`src/rtl/ctrl_mc.sv`:
```
// ctrl_mc: byte-oriented command controller for servo channels and an
// ultrasonic ranger. It decodes init/servo/trigger frames from a serial
// receiver, keeps per-channel positions, runs range measurements and
// streams replies back to a serial transmitter. All outputs are registered.
module ctrl_mc #(
    parameter int unsigned N_SERVO = 2,
    parameter int unsigned POS_LEN = 8,
    parameter int unsigned POS_DEF = 150,
    parameter int unsigned CAP_LEN = 16,
    parameter int unsigned RTO_CYC = 500000
) (
    input  logic                       clk,
    input  logic                       rst,
    input  logic [7:0]                 rx_data,
    input  logic                       rx_valid,
    output logic [7:0]                 tx_data,
    output logic                       tx_send,
    input  logic                       tx_busy,
    output logic [N_SERVO*POS_LEN-1:0] servo_pos,
    output logic                       rng_en,
    input  logic                       rng_done,
    input  logic [CAP_LEN-1:0]         rng_len,
    output logic [7:0]                 err_cnt
);

    localparam int unsigned        NB      = CAP_LEN / 8;
    localparam int unsigned        CW      = $clog2(RTO_CYC + 1);
    localparam logic [POS_LEN-1:0] P_DEF   = POS_LEN'(POS_DEF);
    localparam logic [CW-1:0]      TO_LAST = CW'(RTO_CYC - 1);
    localparam logic [2:0]         LAST_RG = 3'(NB + 1);

    localparam logic [7:0] CMD_INIT  = 8'h00;
    localparam logic [7:0] CMD_SERVO = 8'h03;
    localparam logic [7:0] CMD_TRIG  = 8'h0C;
    localparam logic [7:0] RSP_ACK   = 8'hAA;
    localparam logic [7:0] RSP_SVOK  = 8'hAB;
    localparam logic [7:0] RSP_RNG   = 8'hAE;
    localparam logic [7:0] RSP_NAK   = 8'h55;

    typedef enum logic [3:0] {
        BOOT,
        IDLE,
        SV_CH,
        SV_POS,
        SV_SUM,
        RG_START,
        RG_WAIT,
        TX_BYTE,
        TX_WAIT
    } state_t;

    state_t                     r_state, w_state_nxt;
    logic                       r_tx_send, w_tx_send_nxt;
    logic [7:0]                 r_tx_data, w_tx_data_nxt;
    logic                       r_rng_en, w_rng_en_nxt;
    logic [7:0]                 r_err, w_err_nxt;
    logic [N_SERVO*POS_LEN-1:0] r_servo_pos, w_pos_nxt;
    logic [7:0]                 r_ch, w_ch_nxt;
    logic [7:0]                 r_pos, w_pos_b_nxt;
    logic [CW-1:0]              r_cnt, w_cnt_nxt;
    logic [7:0]                 r_tx_head, w_head_nxt;
    logic [2:0]                 r_tx_last, w_last_nxt;
    logic [2:0]                 r_tx_idx, w_idx_nxt;
    logic                       r_guard, w_guard_nxt;
    logic                       r_armed, w_armed_nxt;
    logic [CAP_LEN-1:0]         r_rng_len, w_len_nxt;

    logic                       w_err_inc;
    logic                       w_reply;
    logic [7:0]                 w_reply_head;
    logic [7:0]                 w_len_byte;
    logic [7:0]                 w_len_xor;
    logic [7:0]                 w_tx_byte;
    logic                       w_frame_ok;

    // Select the reply byte at the current index: head, length bytes MSB first, then their XOR
    always_comb begin
        w_len_xor  = '0;
        w_len_byte = '0;
        for (int unsigned b = 0; b < NB; b++) begin
            w_len_xor = w_len_xor ^ r_rng_len[b*8 +: 8];
            if (32'(r_tx_idx) == NB - b) begin
                w_len_byte = r_rng_len[b*8 +: 8];
            end
        end
        if (r_tx_idx == 3'd0) begin
            w_tx_byte = r_tx_head;
        end else if (32'(r_tx_idx) <= NB) begin
            w_tx_byte = w_len_byte;
        end else begin
            w_tx_byte = w_len_xor;
        end
    end

    assign w_frame_ok = (32'(r_ch) < N_SERVO) && ((CMD_SERVO ^ r_ch ^ r_pos) == rx_data);

    // Next-state and next-output logic for the controller FSM
    always_comb begin
        w_state_nxt   = r_state;
        w_tx_send_nxt = 1'b0;
        w_tx_data_nxt = r_tx_data;
        w_rng_en_nxt  = 1'b0;
        w_pos_nxt     = r_servo_pos;
        w_ch_nxt      = r_ch;
        w_pos_b_nxt   = r_pos;
        w_cnt_nxt     = r_cnt;
        w_head_nxt    = r_tx_head;
        w_last_nxt    = r_tx_last;
        w_idx_nxt     = r_tx_idx;
        w_guard_nxt   = r_guard;
        w_armed_nxt   = r_armed;
        w_len_nxt     = r_rng_len;
        w_err_inc     = 1'b0;
        w_reply       = 1'b0;
        w_reply_head  = RSP_NAK;

        unique case (r_state)
            BOOT: begin
                w_err_inc    = rx_valid;
                w_reply      = 1'b1;
                w_reply_head = RSP_ACK;
            end
            IDLE: begin
                if (rx_valid) begin
                    case (rx_data)
                        CMD_INIT: begin
                            for (int unsigned i = 0; i < N_SERVO; i++) begin
                                w_pos_nxt[i*POS_LEN +: POS_LEN] = P_DEF;
                            end
                            w_reply      = 1'b1;
                            w_reply_head = RSP_ACK;
                        end
                        CMD_SERVO: begin
                            w_cnt_nxt   = '0;
                            w_state_nxt = SV_CH;
                        end
                        CMD_TRIG: begin
                            w_rng_en_nxt = 1'b1;
                            w_state_nxt  = RG_START;
                        end
                        default: begin
                            w_err_inc    = 1'b1;
                            w_reply      = 1'b1;
                            w_reply_head = RSP_NAK;
                        end
                    endcase
                end
            end
            SV_CH, SV_POS, SV_SUM: begin
                // A byte arriving on the expiry cycle takes priority over the timeout
                if (rx_valid) begin
                    w_cnt_nxt = '0;
                    if (r_state == SV_CH) begin
                        w_ch_nxt    = rx_data;
                        w_state_nxt = SV_POS;
                    end else if (r_state == SV_POS) begin
                        w_pos_b_nxt = rx_data;
                        w_state_nxt = SV_SUM;
                    end else if (w_frame_ok) begin
                        for (int unsigned i = 0; i < N_SERVO; i++) begin
                            if (r_ch == 8'(i)) begin
                                w_pos_nxt[i*POS_LEN +: POS_LEN] = r_pos[POS_LEN-1:0];
                            end
                        end
                        w_reply      = 1'b1;
                        w_reply_head = RSP_SVOK;
                    end else begin
                        w_err_inc    = 1'b1;
                        w_reply      = 1'b1;
                        w_reply_head = RSP_NAK;
                    end
                end else if (r_cnt == TO_LAST) begin
                    w_err_inc    = 1'b1;
                    w_reply      = 1'b1;
                    w_reply_head = RSP_NAK;
                end else begin
                    w_cnt_nxt = r_cnt + 1'b1;
                end
            end
            RG_START: begin
                w_err_inc   = rx_valid;
                // A result already showing at start is stale: wait for it to drop first
                w_armed_nxt = ~rng_done;
                w_state_nxt = RG_WAIT;
            end
            RG_WAIT: begin
                w_err_inc = rx_valid;
                if (r_armed && rng_done) begin
                    w_len_nxt   = rng_len;
                    w_head_nxt  = RSP_RNG;
                    w_last_nxt  = LAST_RG;
                    w_idx_nxt   = 3'd0;
                    w_state_nxt = TX_BYTE;
                end else if (!rng_done) begin
                    w_armed_nxt = 1'b1;
                end
            end
            TX_BYTE: begin
                w_err_inc = rx_valid;
                if (!tx_busy) begin
                    w_tx_send_nxt = 1'b1;
                    w_tx_data_nxt = w_tx_byte;
                    w_guard_nxt   = 1'b1;
                    w_state_nxt   = TX_WAIT;
                end
            end
            TX_WAIT: begin
                w_err_inc = rx_valid;
                if (r_guard) begin
                    w_guard_nxt = 1'b0;
                end else if (!tx_busy) begin
                    if (r_tx_idx == r_tx_last) begin
                        w_state_nxt = IDLE;
                    end else begin
                        w_idx_nxt   = r_tx_idx + 3'd1;
                        w_state_nxt = TX_BYTE;
                    end
                end
            end
            default: begin
                w_state_nxt = BOOT;
            end
        endcase

        if (w_reply) begin
            w_head_nxt  = w_reply_head;
            w_last_nxt  = 3'd0;
            w_idx_nxt   = 3'd0;
            w_state_nxt = TX_BYTE;
        end

        w_err_nxt = (w_err_inc && (r_err != 8'hFF)) ? r_err + 8'd1 : r_err;
    end

    // State and registered-output update with synchronous reset
    always_ff @(posedge clk) begin
        if (rst) begin
            r_state   <= BOOT;
            r_tx_send <= 1'b0;
            r_tx_data <= '0;
            r_rng_en  <= 1'b0;
            r_err     <= '0;
            for (int unsigned i = 0; i < N_SERVO; i++) begin
                r_servo_pos[i*POS_LEN +: POS_LEN] <= P_DEF;
            end
            r_ch      <= '0;
            r_pos     <= '0;
            r_cnt     <= '0;
            r_tx_head <= '0;
            r_tx_last <= '0;
            r_tx_idx  <= '0;
            r_guard   <= 1'b0;
            r_armed   <= 1'b0;
            r_rng_len <= '0;
        end else begin
            r_state     <= w_state_nxt;
            r_tx_send   <= w_tx_send_nxt;
            r_tx_data   <= w_tx_data_nxt;
            r_rng_en    <= w_rng_en_nxt;
            r_err       <= w_err_nxt;
            r_servo_pos <= w_pos_nxt;
            r_ch        <= w_ch_nxt;
            r_pos       <= w_pos_b_nxt;
            r_cnt       <= w_cnt_nxt;
            r_tx_head   <= w_head_nxt;
            r_tx_last   <= w_last_nxt;
            r_tx_idx    <= w_idx_nxt;
            r_guard     <= w_guard_nxt;
            r_armed     <= w_armed_nxt;
            r_rng_len   <= w_len_nxt;
        end
    end

    assign tx_send   = r_tx_send;
    assign tx_data   = r_tx_data;
    assign rng_en    = r_rng_en;
    assign err_cnt   = r_err;
    assign servo_pos = r_servo_pos;

endmodule

```
`config.mk`:
```
export PLATFORM = ihp-sg13g2
export DESIGN_NAME = ctrl_mc
export DESIGN_NICKNAME = d
export VERILOG_FILES = /design/src/rtl/ctrl_mc.sv
export SDC_FILE = /design/constraint.sdc
export NUM_CORES = 1
export LEC_CHECK = 0
export BUFFER_PORTS_ARGS = -buffer_cell sg13g2_buf_2
export CAP_MARGIN = 0
export CORE_MARGIN = 24
export CORE_UTILIZATION = 51
export CTS_CLUSTER_DIAMETER = 60
export CTS_CLUSTER_SIZE = 4
export DETAILED_ROUTE_END_ITERATION = 16
export GPL_ROUTABILITY_DRIVEN = 0
export PLACE_DENSITY = 0.75
export SLEW_MARGIN = 5
export SYNTH_ARGS = -nofsm -noshare
export SYNTH_HDL_FRONTEND = slang
export SYNTH_SLANG_ARGS = --single-unit
export TNS_END_PERCENT = 1
```
`constraint.sdc`:
```
create_clock -name clk -period 1.6 [get_ports clk]
set_clock_uncertainty 0.1 [all_clocks]
set_input_delay 0.08 -clock clk [delete_from_list [all_inputs] [get_ports clk]]
set_output_delay 0.08 -clock clk [all_outputs]
set_load 0.01 [all_outputs]
```
==> qor.yml, run 1 <==
cts:
  cts_max_level: 4
  clk_pin_slew_ps: 30
  clkLatencyLatePin_ps: 300
  cts_sinks: 99
  cts_buffers: 17
  cts.path.max_buffers: 2
  cts_tree: "built"
  root_buffer: "buf_8"
yosys:
  yosysMostFrequentCell: "nand2_1"
  synth_seq_area_share_pct: 47.3
  synthSimpleGateAreaFrac_pct: 27.1
  yosysTopAreaCell: "dfrbpq_1"
  synth_cells: 665
  ys_top_cells_by_area: "dfrbpq_1 (47%), nand2_1 (7.5%), a21oi_1 (6.9%)"
  postSynthAreaPerCell_um2: 15.4
  synth_mux_area_share_pct: 2.34
  synth_xor_area_share_pct: 5.38
  synth_top_area_share_pct: 47.3
  synth_common_cells: "nand2_1 (106), dfrbpq_1 (99), a21oi_1 (78)"
  synth_seq_cells: 99
  synth_flop_cell: "dfrbpq_1"
  synth_comb_area_leader: "simple AND/OR/NAND/NOR gates"
  syn_area_um2: 10300
  ys_warn_count: 1
  synth.distinct_cells: 37
  synth-compound-area-share_pct: 11.9
setup_path:
  timing.critical_path.from: "r_ch[4]"
  r2r_cells: 8
  critPathLaunchType: "flop"
  arrival_ps: 1730
  timing.rr.start: "r_ch[4]"
  r2r_end: "servo_pos[1]"
  crit_type: "flop to flop"
  cp_max_fo: 6
  end_kind: "flop"
  crit_end: "servo_pos[1]"
  regToRegSetupSlack_ps: -50
  cp.required_ps: 1680
sta:
  maxSlewHeadroom_pct: 85.4
  drv_fanout: 1
  fin_crit_ps: 1650
  slew_violations: 0
  max_freq_mhz: 605
  finalHoldViolations: 0
  tightest_slew_ps: 366
  rsz0062_at_grt: "true"
  setup_viol: 8
  worst_slack_ps: -52.6
  fin_crit_sh_pct: 103
run:
  cap_violations: 0
global_routing:
  grt_pass1_wl_mm: 33.8
  antenna_found_initial: 0
  use_metal2_pct: 21.8
  grt_pass1_vias: 5298
  grt-ovfl-total: 0
  grt_max_degree: 17
  grt_use_metal4_pct: 0.111
  grt_busiest_layer: "Metal2"
  globalRouteTotalUtil_pct: 7.98
  metal3_usage_pct: 11.2
finish:
  fillCellCount: 926
  final_nets: 953
  areaGrowthSynthToFinish_pct: 28.8
  antennaDiodeCount: 0
  drive_gt1_share_pct: 14.0
floorplan:
  dieArea_um2: 36000
  rows: 36
  num_io_pins: 63
  core_area_um2: 19300
  die_h_um: 190
  tap_cells: 0
  start_util_pct: 53.2
  die_w_um: 190
route:
  wirelength_mm: 21.3
  drt_iter0_markers: 357
  drt_first_pass_iters: 5
  post_drt_via_cell_ratio: 5.74
  routedWlPerCell_um: 22.7
  vias: 5371
  ant_nets: 0
  drc_errors: 0
placed_design:
  dpl.hpwl_mm: 16.4
  port_buffers: 62
  pre_cts_ws_ps: -44.2
power_and_ir_drop:
  cellPowerDensity_nw_per_um2: 583
  ir_drop_v: 0.0130
  p_total_mw: 7.70
  p_leak_nw: 458
status:
  violations: "fanout limit, setup timing"
  status: "finished, violations left"
worst_hold_path:
  hold_depth: 4
  hp-class: "input port to flop"
power breakdown:
part           switching (mW)  internal [mW]  total [mW]
logic                   0.956          0.760        1.72
clock network           0.770           1.52        2.29
registers               0.108           3.58        3.69
total                    1.83           5.86        7.70
per-layer routing:
metal	wire length, um	share of wire (%)	up-vias
Metal5	0	0	-
Metal4	1220	5.7	0
Metal3	8370	39	204
Metal2	11700	55	2415
Metal1	-	-	2752
flip-flops by register name (all words and copies together) (netlist names):
name       flops
tx_send        1
r_tx_idx       3
r_rng_len     16
r_tx_last      1
r_cnt         19
r_pos          8
rng_en         1
r_state        4
tx_data        8
servo_pos     16
r_tx_head      4
r_ch           8
r_armed        1
r_guard        1
err_cnt        8
layout by cell type (no fill, tap or decap), types with 4 or more instances in the layout:
cell and count:
a221oi_1 9, inv_1 33, nor3_1 16, buf_2 78
nor2b_1 11, dfrbpq_1 95, tiehi 99, and3_1 6
xor2_1 18, nor2b_2 4, buf_8 4, or2_1 17
nand3_1 28, nor2_1 50, nand2_1 105, xnor2_1 20
o21ai_1 21, mux2_1 11, nand4_1 16, buf_1 79
and2_1 20, a21oi_1 77, nand3b_1 4, nand2b_1 18
buf_16 16, a22oi_1 11, or4_1 4, dfrbpq_2 4
nor4_2 4, dlygate4sd3_1 27
layout make-up:
cell class | instances | area, um^2 | share of cell area [%]
clock inverter | 13 | 70.8 | 0.536
inverter | 22 | 123 | 0.934
clock buffer | 17 | 749 | 5.67
multi-input combinational | 495 | 4850 | 36.7
tie | 99 | 719 | 5.44
sequential | 99 | 4860 | 36.8
timing repair buffer | 190 | 1840 | 13.9
cells by family after synthesis:
kind of cell	after synthesis
simple gates	320
compound gates	124
flops	99
buf+inv	70
xor+xnor	38
mux	13
other cells	1
repair_timing:
| item | CTS | global route |
|---|---|---|
| setup endpoints to repair | 18 | 52 |
| resized for setup | 5 | 24 |
| pin swaps | 2 | 19 |
| hold buffers | 27 | 0 |
| hold endpoints to repair | 36 | 0 |
| setup buffers | 1 | 2 |
how the worst min path moves through the flow:
stage	start	to
6_report	rx_data[2]	rng_en
5_1_grt	rx_data[2]	rng_en
4_1_cts	rx_data[2]	rng_en
3_5_place_dp	rng_len[8]	r_rng_len[8]
3_3_place_gp	rng_len[2]	r_rng_len[2]
2_1_floorplan	rx_data[0]	r_ch[0]
critical path, cell delays in order (launching register included):
cell and delay (ps):
dfrbpq_2 190, or4_1 210, nor4_2 140, and3_1 170, nand3_1 100, a221oi_1 160
buf_4 170, mux2_2 190, or2_1 110
stage by stage:
stage / area [um^2] / TNS (ps) / cells / hold WS, ps / util (%)
final: 13200 / -202 / 935 / 19.3 / 68.5
after global routing: 13200 / -2920 / 935 / 14.9 / 68.5
after CTS: 13100 / -53.9 / 933 / 1.20 / 67.9
after detailed placement: 11800 / -335 / 875 / 159 / 61.2
after global placement: 11800 / -0.760 / 875 / 150 / 61.2
after floorplan: 11000 / -75.7 / 763 / 85.8 / -
Note: power is estimated with default switching activity, not from simulation.
==> inputs of run 2 (changes only) <==
--- a/config.mk
+++ b/config.mk
@@ -6,14 +6,14 @@
 export NUM_CORES = 1
 export LEC_CHECK = 0
 export BUFFER_PORTS_ARGS = -buffer_cell sg13g2_buf_2
-export CAP_MARGIN = 0
+export CAP_MARGIN = 20
 export CORE_MARGIN = 24
 export CORE_UTILIZATION = 51
 export CTS_CLUSTER_DIAMETER = 60
 export CTS_CLUSTER_SIZE = 4
 export DETAILED_ROUTE_END_ITERATION = 16
 export GPL_ROUTABILITY_DRIVEN = 0
-export PLACE_DENSITY = 0.75
+export PLACE_DENSITY_LB_ADDON = 0.05
 export SLEW_MARGIN = 5
 export SYNTH_ARGS = -nofsm -noshare
 export SYNTH_HDL_FRONTEND = slang
==> qor.yml, run 2 (synthesized netlist as in run 1, its figures left out) <==
status:
  status: "finished, violations left"
  violations: "fanout limit, setup timing"
finish:
  largest_reg_flops: 19
  fillCellCount: 933
  multiInputGateArea_um2: 4860
  finalInstanceArea_um2: 13300
  utilization_pct: 68.9
  final_cell_mix: "nand2_1 (105), tiehi (99), dfrbpq_1 (94), buf_1 (94), buf_2 (76)"
  drive_gt1_share_pct: 13.8
  regArea_um2: 4860
  final_nets: 964
  final_common_cell: "nand2_1"
  instances_no_fill: 946
  top_register: "r_cnt"
  areaGrowthSynthToFinish_pct: 29.5
  antennaDiodeCount: 0
setup_path:
  timing.critical_path.from: "r_ch[4]"
  cp.required_ps: 1670
  timing.rr.start: "r_ch[4]"
  crit_type: "flop to flop"
  critPathLaunchType: "flop"
  arrival_ps: 1760
  cp_max_fo: 4
  end_kind: "flop"
  crit_end: "servo_pos[9]"
  r2r_end: "servo_pos[9]"
  r2r_cells: 8
  regToRegSetupSlack_ps: -90
sta:
  fin_crit_sh_pct: 105
  fin_crit_ps: 1690
  finalHoldViolations: 0
  slew_violations: 0
  rsz0062_at_grt: "true"
  drv_fanout: 1
  worst_slack_ps: -86.6
  fin_tns_setup_ps: -655
  tightest_slew_ps: 356
  maxSlewHeadroom_pct: 85.8
  setup_viol: 15
  max_freq_mhz: 593
global_routing:
  antenna_found_initial: 0
  grt_pass1_vias: 5221
  globalRouteTotalUtil_pct: 7.87
  grt-ovfl-total: 0
  grt_max_degree: 17
  metal3_usage_pct: 11.1
  grt_pass1_wl_mm: 33.6
  grt_use_metal4_pct: 0.0369
  use_metal2_pct: 21.6
  grt_busiest_layer: "Metal2"
cts:
  root_buffer: "buf_8"
  clkLatencyLatePin_ps: 290
  clk_pin_slew_ps: 30
  cts.path.max_buffers: 2
  cts_buffers: 17
  cts_max_level: 4
  cts_tree: "built"
  cts_sinks: 99
route:
  routedWlPerCell_um: 21.9
  ant_nets: 0
  drc_errors: 0
  drt_iter0_markers: 363
  vias: 5264
  post_drt_via_cell_ratio: 5.56
  drt_first_pass_iters: 5
  wirelength_mm: 20.7
floorplan:
  dieArea_um2: 36000
  rows: 36
  die_h_um: 190
  die_w_um: 190
  num_io_pins: 63
  tap_cells: 0
  core_area_um2: 19300
  start_util_pct: 53.2
power_and_ir_drop:
  p_leak_nw: 454
  power_frac_clock_pct: 29.6
  ir_drop_v: 0.00662
  p_int_mw: 5.87
  pwr-share-seq_pct: 48.3
  cellPowerDensity_nw_per_um2: 576
  p_total_mw: 7.65
  power_frac_comb_pct: 22.1
  swShare_pct: 23.3
  power.switching_mw: 1.78
run:
  cap_violations: 0
placed_design:
  postPlaceCellArea_um2: 11900
  dp_cells: 887
  port_buffers: 62
  dpl.hpwl_mm: 16.4
worst_hold_path:
  hold_depth: 4
  hp-class: "input port to flop"
run 2: worst max-delay path: stages (launching register included):
cell and delay [ps]:
dfrbpq_2 190, or4_1 230, nor4_2 150, and3_1 160, nand3_1 100, a221oi_1 210, buf_2 160, mux2_1 170
or2_1 100
run 2: metal layers:
metal | up-vias | routed length, um
Metal1 | 2777 | -
Metal3 | 150 | 8370
Metal4 | 0 | 925
Metal5 | - | 0
Metal2 | 2337 | 11400
run 2: worst min-delay path by stage:
stage                     slack, ps        start            end
after floorplan                  90   rx_data[0]        r_ch[0]
after global placement          150   rng_len[3]   r_rng_len[3]
after detailed placement        160  rng_len[15]  r_rng_len[15]
after CTS                        10   rx_data[2]         rng_en
after global routing             40   rx_data[2]         rng_en
final                            30   rx_data[2]         rng_en
run 2: what timing repair did:
action | CTS | global route
setup endpoints to repair | 30 | 49
hold buffers | 27 | 0
setup buffers | 1 | 1
pin swaps | 8 | 16
hold endpoints to repair | 35 | 0
resized for setup | 7 | 22
run 2: power groups by stage:
stage | registers [mW] | clock network, mW | logic, mW
2_1_floorplan | 3.68 | 0 | 1.16
3_3_place_gp | 3.71 | 0 | 1.54
3_5_place_dp | 3.72 | 0 | 1.56
4_1_cts | 3.69 | 2.31 | 1.63
5_1_grt | 3.71 | 2.42 | 1.88
6_report | 3.69 | 2.26 | 1.69
run 2: layout make-up:
type	count	share of cell area [%]
inverters	22	0.929
clock inverters	13	0.533
multi-input cells	495	36.6
flip-flops and latches	99	36.6
repair buffers	201	14.3
tie cells	99	5.41
clock buffers	17	5.64
run 2: stage by stage:
stage          worst slack [ps]  hold WS [ps]
4_1_cts                   -75.7          14.4
6_report                  -86.6          31.2
3_5_place_dp              -99.6           158
5_1_grt                    -199          44.2
3_3_place_gp              -29.5           153
2_1_floorplan             -37.0          85.8
==> inputs of run 3 (changes only) <==
--- a/config.mk
+++ b/config.mk
@@ -8,7 +8,7 @@
 export BUFFER_PORTS_ARGS = -buffer_cell sg13g2_buf_2
 export CAP_MARGIN = 20
 export CORE_MARGIN = 24
-export CORE_UTILIZATION = 51
+export CORE_UTILIZATION = 54
 export CTS_CLUSTER_DIAMETER = 60
 export CTS_CLUSTER_SIZE = 4
 export DETAILED_ROUTE_END_ITERATION = 16
==> qor.yml, run 3 (synthesized netlist as in run 1, its figures left out) <==
power_and_ir_drop:
  p_leak_nw: 395
  ir_drop_v: 0.0256
  cellPowerDensity_nw_per_um2: 529
setup_path:
  max_stage_delay_ps: 230
  path_buf_inv: 1
  end_kind: "flop"
  critPathLaunchType: "flop"
  cp.required_ps: 1720
  cp_max_fo: 4
  timing.critical_path.from: "r_ch[4]"
  path_cells: "or4_1 > nor4_2 > and3_1 > nand3_1 > a221oi_1 > buf_2 > mux2_2 > or2_1"
  timing.rr.start: "r_ch[4]"
  crit_type: "flop to flop"
  arrival_ps: 1830
  slowest_stage: "or4_1"
  path_delay_family: "simple AND/OR/NAND/NOR gates"
floorplan:
  num_io_pins: 63
  die_w_um: 186
  die_h_um: 186
  tap_cells: 0
  core_area_um2: 18200
  dieArea_um2: 34500
  start_util_pct: 56.3
  rows: 35
cts:
  clkLatencyLatePin_ps: 340
  cts_sinks: 99
  clk_pin_slew_ps: 40
  cts_tree: "built"
  cts_max_level: 4
  cts_buffers: 17
  root_buffer: "buf_4"
  cts.path.max_buffers: 2
finish:
  drive_gt1_share_pct: 13.2
  antennaDiodeCount: 0
  final_common_cell: "nand2_1"
  areaGrowthSynthToFinish_pct: 26.5
  top_register: "r_cnt"
  final_nets: 971
  finalInstanceArea_um2: 13000
  final_cell_mix: "nand2_1 (104), tiehi (99), buf_1 (97), dfrbpq_1 (96), a21oi_1 (76)"
  largest_reg_flops: 19
  fillCellCount: 885
  regArea_um2: 4860
  multiInputGateArea_um2: 4830
sta:
  rsz0062_at_grt: "true"
  tightest_slew_ps: 357
  slew_violations: 0
  fin_crit_sh_pct: 107
  finalHoldViolations: 0
  worst_slack_ps: -105
  setup_viol: 17
  max_freq_mhz: 587
  maxSlewHeadroom_pct: 85.8
  fin_tns_setup_ps: -830
  fin_crit_ps: 1700
  drv_fanout: 1
route:
  dr_wl_metal3_mm: 8.67
  wirelength_mm: 21.4
  vias: 5357
  routedWlPerCell_um: 22.5
  wl_metal2_mm: 11.9
  ant_nets: 0
  post_drt_via_cell_ratio: 5.62
  wl_metal4_um: 803
  drt_iter0_markers: 298
  drc_errors: 0
  drt_first_pass_iters: 4
global_routing:
  globalRouteTotalUtil_pct: 8.60
  grt_pass1_wl_mm: 34.4
  grt_pass1_vias: 5343
  grt_max_degree: 17
  grt-ovfl-total: 0
  antenna_found_initial: 0
placed_design:
  dpl.hpwl_mm: 16.3
  port_buffers: 62
  postPlaceCellArea_um2: 11900
worst_hold_path:
  min_from: "rx_data[0]"
  hp-class: "input port to flop"
run:
  cap_violations: 0
status:
  violations: "fanout limit, setup timing"
  status: "finished, violations left"
run 3: cell types whose count changed in the layout (fill, tap and decap cells not counted), moves of 2 or more:
cell / delta
nor2b_2: -3
buf_4: +3
buf_1: +3
nor2_2: +2
dlygate4sd3_1: +3
nor2b_1: +3
buf_8: +15
dfrbpq_1: +2
buf_16: -16
dfrbpq_2: -2
nor2_1: -2
run 3: cell type report:
class / instances / share of cell area, %
clock buffer: 17 / 3.02
clock inverter: 13 / 0.545
inverter: 22 / 0.951
multi-input combinational: 495 / 37.2
sequential: 99 / 37.4
tie: 99 / 5.54
timing repair buffer: 208 / 15.3
run 3: final timing paths:
check / to / slack, ps / cells past startpoint
setup / recovery: servo_pos[1] / -100 / 8
setup reg to reg: servo_pos[1] / -100 / 8
hold reg to reg: r_tx_head[2] / 210 / 2
hold / removal: rng_en / 40 / 5
run 3: where the power goes:
part,switching [mW],internal [mW]
Clock,0.656,0.780
Combinational,0.976,0.786
Sequential,0.0868,3.57
run 3: repair_timing:
item,in CTS,in global routing
endpoints found under the setup margin,20,51
pin swaps,3,20
hold endpoints to repair,42,1
setup buffers,2,2
hold buffers,29,1
resized for setup,3,23
run 3: per-stage QoR:
step                hold slack (ps)  util (%)  power, mW  std cells  setup WS, ps
floorplan                      85.8         -       4.84        763         -37.0
global placement                152      65.3       5.28        889         -20.5
detailed placement              158      65.3       5.32        889         -75.1
CTS                            1.03      70.6       6.81        950         -47.2
global route                   49.1      71.2       7.20        953          -199
finish                         36.0      71.2       6.86        953          -105
run 3: worst reg2reg max path, stage by stage (launching register included):
cell      delay, ps
dfrbpq_2        190
or4_1           230
nor4_2          150
and3_1          160
nand3_1         110
a221oi_1        180
buf_2           170
mux2_2          190
or2_1           100
run 3: routing by layer:
metal | global-route usage, % | up-vias | part of all wire (%)
Metal5 | 0 | - | 0.023
Metal4 | 0.118 | 2 | 3.7
Metal3 | 12.3 | 155 | 40
Metal2 | 23.3 | 2394 | 56
Metal1 | - | 2806 | -
